`src/rtl/dmux_defs.vh`:
```
// rtl/dmux_defs.vh - shared defaults, slot slice macro and clog2 helper for dmux_stream
`ifndef DMUX_DEFS_VH
`define DMUX_DEFS_VH

`define DMUX_DEF_WIDTH 16
`define DMUX_DEF_N 4
`define DMUX_SLOT(k, w) ((k)*(w)) +: (w)

function automatic int dmux_clog2(input int v);
  int r;
  r = 0;
  for (int x = v - 1; x > 0; x = x >> 1) r++;
  return r;
endfunction

`endif

```
`src/rtl/dmux_stream_pkg.sv`:
```
// rtl/dmux_stream_pkg.sv - package exposing dmux_stream defaults and the clog2 helper
package dmux_stream_pkg;
`include "dmux_defs.vh"

  localparam int DMUX_WIDTH = `DMUX_DEF_WIDTH;
  localparam int DMUX_N     = `DMUX_DEF_N;

endpackage

```
`src/rtl/dmux_slot.sv`:
```
// rtl/dmux_slot.sv - one-entry output slot: data register plus full bit, reset to empty
module dmux_slot
  import dmux_stream_pkg::*;
#(
  parameter int WIDTH = DMUX_WIDTH
) (
  input  logic             clk,
  input  logic             rst_n,
  input  logic             load,
  input  logic             drain,
  input  logic [WIDTH-1:0] d,
  output logic [WIDTH-1:0] q,
  output logic             full
);

  // Load wins over drain so a same-cycle drain+refill keeps the slot full.
  always_ff @(posedge clk or negedge rst_n) begin
    if (!rst_n) begin
      q    <= '0;
      full <= 1'b0;
    end else if (load) begin
      q    <= d;
      full <= 1'b1;
    end else if (drain) begin
      full <= 1'b0;
    end
  end

endmodule

```
`src/rtl/dmux_stream.sv`:
```
// rtl/dmux_stream.sv - registered 1-to-N stream demux with per-channel slots
// Optional broadcast input enabled by DMUX_STREAM_BCAST_EN.
module dmux_stream
  import dmux_stream_pkg::*;
#(
  parameter int WIDTH = DMUX_WIDTH,
  parameter int N     = DMUX_N,
  parameter int SEL_W = (dmux_clog2(N) < 1) ? 1 : dmux_clog2(N)
) (
  input  logic               clk,
  input  logic               rst_n,
  input  logic [WIDTH-1:0]   in,
  input  logic [SEL_W-1:0]   sel,
  input  logic               in_valid,
  output logic               in_ready,
`ifdef DMUX_STREAM_BCAST_EN
  input  logic               bcast,
`endif
  output logic [N*WIDTH-1:0] out,
  output logic [N-1:0]       out_valid,
  input  logic [N-1:0]       out_ready,
  output logic               sel_err
);

  logic [N-1:0] slot_free;
  logic [N-1:0] load;
  logic [N-1:0] drain;
  logic         sel_ok;
  logic         sel_free;
  logic         bcast_w;
  logic         accept;

`ifdef DMUX_STREAM_BCAST_EN
  assign bcast_w = bcast;
`else
  assign bcast_w = 1'b0;
`endif

  assign slot_free = ~out_valid | out_ready;
  assign drain     = out_valid & out_ready;
  assign sel_ok    = 32'(sel) < N;

  always_comb begin
    sel_free = 1'b0;
    for (int k = 0; k < N; k++) begin
      if (32'(sel) == k) sel_free = slot_free[k];
    end
  end

  // Out-of-range words are always taken (and dropped) so they never stall the producer.
  assign in_ready = bcast_w ? &slot_free : (sel_ok ? sel_free : 1'b1);
  assign accept   = in_valid & in_ready;

  for (genvar k = 0; k < N; k++) begin : g_slot
    assign load[k] = accept & (bcast_w | (32'(sel) == k));

    dmux_slot #(.WIDTH(WIDTH)) u_slot (
      .clk   (clk),
      .rst_n (rst_n),
      .load  (load[k]),
      .drain (drain[k]),
      .d     (in),
      .q     (out[k*WIDTH +: WIDTH]),
      .full  (out_valid[k])
    );
  end

  always_ff @(posedge clk or negedge rst_n) begin
    if (!rst_n) begin
      sel_err <= 1'b0;
    end else if (accept && !bcast_w && !sel_ok) begin
      sel_err <= 1'b1;
    end
  end

endmodule
```
`config.mk`:
```
export PLATFORM = asap7
export DESIGN_NAME = dmux_stream
export DESIGN_NICKNAME = d
export VERILOG_FILES = /design/src/rtl/dmux_stream_pkg.sv /design/src/rtl/dmux_slot.sv /design/src/rtl/dmux_stream.sv
export VERILOG_INCLUDE_DIRS = /design/src /design/src/rtl
export SDC_FILE = /design/constraint.sdc
export NUM_CORES = 1
export LEC_CHECK = 0
export BUFFER_PORTS_ARGS = -buffer_cell BUFx2_ASAP7_75t_R
export CAP_MARGIN = 0
export CORE_AREA = 0.8 0.8 10.1 10.3
export CORNER = BC
export DETAILED_ROUTE_END_ITERATION = 16
export DIE_AREA = 0 0 10.9 11.1
export PLACE_DENSITY = 0.91
export SLEW_MARGIN = 30
export SYNTH_ARGS = -nofsm -noshare
export SYNTH_HDL_FRONTEND = slang
export SYNTH_HIERARCHICAL = 1
export SYNTH_MINIMUM_KEEP_SIZE = 0
export SYNTH_SLANG_ARGS = --single-unit
```
`constraint.sdc`:
```
# times in ps, capacitances in fF
create_clock -name clk -period 197 [get_ports clk]
set_input_delay 49.25 -clock clk [delete_from_list [all_inputs] [get_ports clk]]
set_output_delay 49.25 -clock clk [all_outputs]
set_load 1 [all_outputs]
```
==> out/results.txt <==
status: finished, violations left
failing checks: negative setup slack
number of global-route vias before repair: 3,097
Iter 0 DRT Violations: 82
most common cell after layout, fill and taps aside: BUFx2
Simple-Gate Fraction of Synth Area: 0.154
R2R Path End: g_slot[2].u_slot/q[8]$_DFFE_PN0P_
Mapped Avg Cell Area: 0.144 sq um
TritonRoute pass-1 iters: 3
commonest cells after routing, fill and taps aside: BUFx2, INVx1, AND2x2, DFFASRHQNx1, TIEHIx1
CP Class: reg -> out
flop2flop setup slack: 24 ps
DRC violations left: 0
row count: 35
Max clock buf depth: 2
final setup fails: 1
xor and xnor area share after synthesis: 0
detailed-route via count: 3,291
CP max-delay cell: DFFASRHQNx1
Clock Latency Late Sink: 45 ps
Worst-Margin Slew: 73.6 ps
worst path required time: 148 ps
top sig layer: M5
largest net degree at the start of global routing: 29
fraction of registers with async set/reset: 1.00
main combinational cell family by area after synthesis: compound AO/OA/AOI/OAI gates
Worst Setup Start Kind: register
crit path capture type: output pin
H-tree depth: 3
P&R area growth vs syn: 29.1%
mean routed wirelength per cell: 1.75 um
synthesized area: 44.5 sq um
core area: 87.8 sq um
CTS Buf Count: 9
FMAX: 4600 MHz
clock sinks: 68
Congestion Overflow GR: 0
CP cell instances: INVx1, INVx1, OR4x1, AND4x2, BUFx3
Routed Antenna Nets: 0
PD cells: 28,200 mW/mm^2
VDD IR max: 7.30 mV
# fillers: 470
Slew Limit Fails: 0
maximum fanout along the worst path: 3
max cap viols: 0
yosys warns: 36
Tot Pwr: 1.62 mW
chip width: 10.9 um
CP most frequent cell: INVx1
type of the most critical hold path: in -> async
All-Layer GR Usage: 0.102
Compound-Gate Fraction of Synth Area: 0.159
Yosys cell types: 18
die area: 121 sq um
reg2reg start: g_slot[2].u_slot/full$_DFFE_PN0P_
fin cells: 551
CP peak stage delay: 46 ps
diode count: 0
fraction of layout cells with a size suffix above 1: 0.493
sequential fraction of the synthesis area: 0.580
M4 WL post-DR: 157 um
R2R depth: 5
Hold Fails Final Rpt: 0
io pins: 95
Setup Skew: 2.99 ps
Final Cell Area: 57.4 sq um
PnR worst setup slack: -20.3 ps
Final min period: 217 ps
leakage: 26.1 nW
first-pass GRT wire length: 1.54 mm
Rel. slew slack: 0.770
M2 wire length: 325 um
chip height: 11.1 um
Final GP Congestion: 0.543
pre-CTS WS: 12.6 ps
Tcrit/Tclk final: 1.10
Clock Pin Slew Worst Setup and Hold Paths: 26 ps
IO buf count: 93
Inst Count DP: 530
Starting Density: 0.507
clk root buf: BUFx2
Critical Path AT: 168 ps
synthesized-area fraction occupied by adder cells: 0
dpl cell area: 55.5 sq um
RSZ-0062 raised after global routing: true
ys flop type: DFFASRHQNx1
WL M3: 458 um
Post-Synthesis Cells: 309
Routed WL: 964 um
Post-DP HPWL: 733 um
#FFs+latches synth: 68
vias per inst: 5.97
Final #Nets: 501
CTS tree: built
## worst max-delay path by stage
stage | startpoint | slack [ps] | to
after detailed placement | sel[0] | 13 | g_slot[0].u_slot/q[3]$_DFFE_PN0P_
after CTS | g_slot[0].u_slot/full$_DFFE_PN0P_ | -24 | in_ready
final | g_slot[3].u_slot/full$_DFFE_PN0P_ | -20 | in_ready
after global routing | g_slot[0].u_slot/full$_DFFE_PN0P_ | -27 | in_ready
after floorplan | g_slot[1].u_slot/full$_DFFE_PN0P_ | 42 | g_slot[1].u_slot/q[10]$_DFFE_PN0P_
after global placement | sel[0] | 13 | g_slot[0].u_slot/q[3]$_DFFE_PN0P_
## worst max-delay path, delay by kind of cell, from the launching register on
kind	cells	cell delay (ps)
buffers and inverters	3	36
and+or+nand+nor	2	40
DFF	1	46
## cell type report
| cell class | instances | area (sq um) | area share |
|---|---|---|---|
| Clock inverter | 3 | 0.219 | 0.00381 |
| Clock buffer | 13 | 1.27 | 0.0221 |
| Tap cell | 70 | 2.04 | 0.0356 |
| Multi-Input combinational cell | 149 | 13.9 | 0.242 |
| Timing Repair Buffer | 101 | 7.61 | 0.133 |
| Sequential cell | 68 | 25.8 | 0.449 |
| Tie cell | 69 | 3.02 | 0.0526 |
| Inverter | 78 | 3.57 | 0.0622 |
## logic make-up (layout without fill, tap and decap cells)
group,Yosys count,count (layout)
other,5,69
flip-flops,68,68
AO/OA/AOI/OAI,72,72
AND/OR/NAND/NOR,77,77
buffers and inverters,87,195
## timing repair
| action | CTS | global route |
|---|---|---|
| hold buffers | 0 | 0 |
| setup endpoints to repair | 1 | 1 |
| cloned | 0 | 0 |
| resized for setup | 1 | 0 |
| setup buffers | 3 | 2 |
| pin swaps | 2 | 2 |
## synth_stat cells (3+ instances only)
cell | n | area [sq um]
TIEHIx1 | 4 | 0.175
AND3x1 | 4 | 0.350
BUFx6f | 4 | 0.583
AO21x1 | 24 | 2.10
AO21x2 | 40 | 4.08
INVx1 | 72 | 3.15
DFFASRHQNx1 | 68 | 25.8
BUFx3 | 4 | 0.350
OR4x1 | 3 | 0.306
INVx3 | 5 | 0.365
AND2x2 | 68 | 5.95
OAI21x1 | 4 | 0.467
OA21x2 | 4 | 0.408
## flip-flops by register name, indices dropped and copies added (netlist names)
name / flops
g_slot.u_slot/full: 4
g_slot.u_slot/q: 64
## per-layer routing
| layer | vias up | global-route usage |
|---|---|---|
| M7 | - | 0 |
| M6 | 0 | 0 |
| M5 | 0 | 0.0287 |
| M4 | 35 | 0.0358 |
| M3 | 317 | 0.196 |
| M2 | 1750 | 0.242 |
| M1 | 1189 | - |
## through the flow
stage                      util  setup TNS (ps)  hold slack (ps)
final                     0.654           -20.3             8.40
after CTS                 0.652           -24.3             8.14
after detailed placement  0.632               0             38.4
after global routing      0.654           -26.6             7.27
after global placement    0.632               0             38.0
after floorplan               -               0             32.3
## power breakdown
| part | switching (mW) | internal (mW) | leakage (nW) | total, mW |
|---|---|---|---|---|
| sequential | 0.0469 | 0.642 | 7.73 | 0.689 |
| combinational | 0.280 | 0.313 | 17.3 | 0.592 |
| clock | 0.185 | 0.150 | 1.08 | 0.335 |
| total | 0.512 | 1.10 | 26.1 | 1.62 |
Power figures use the tool's default switching activity.
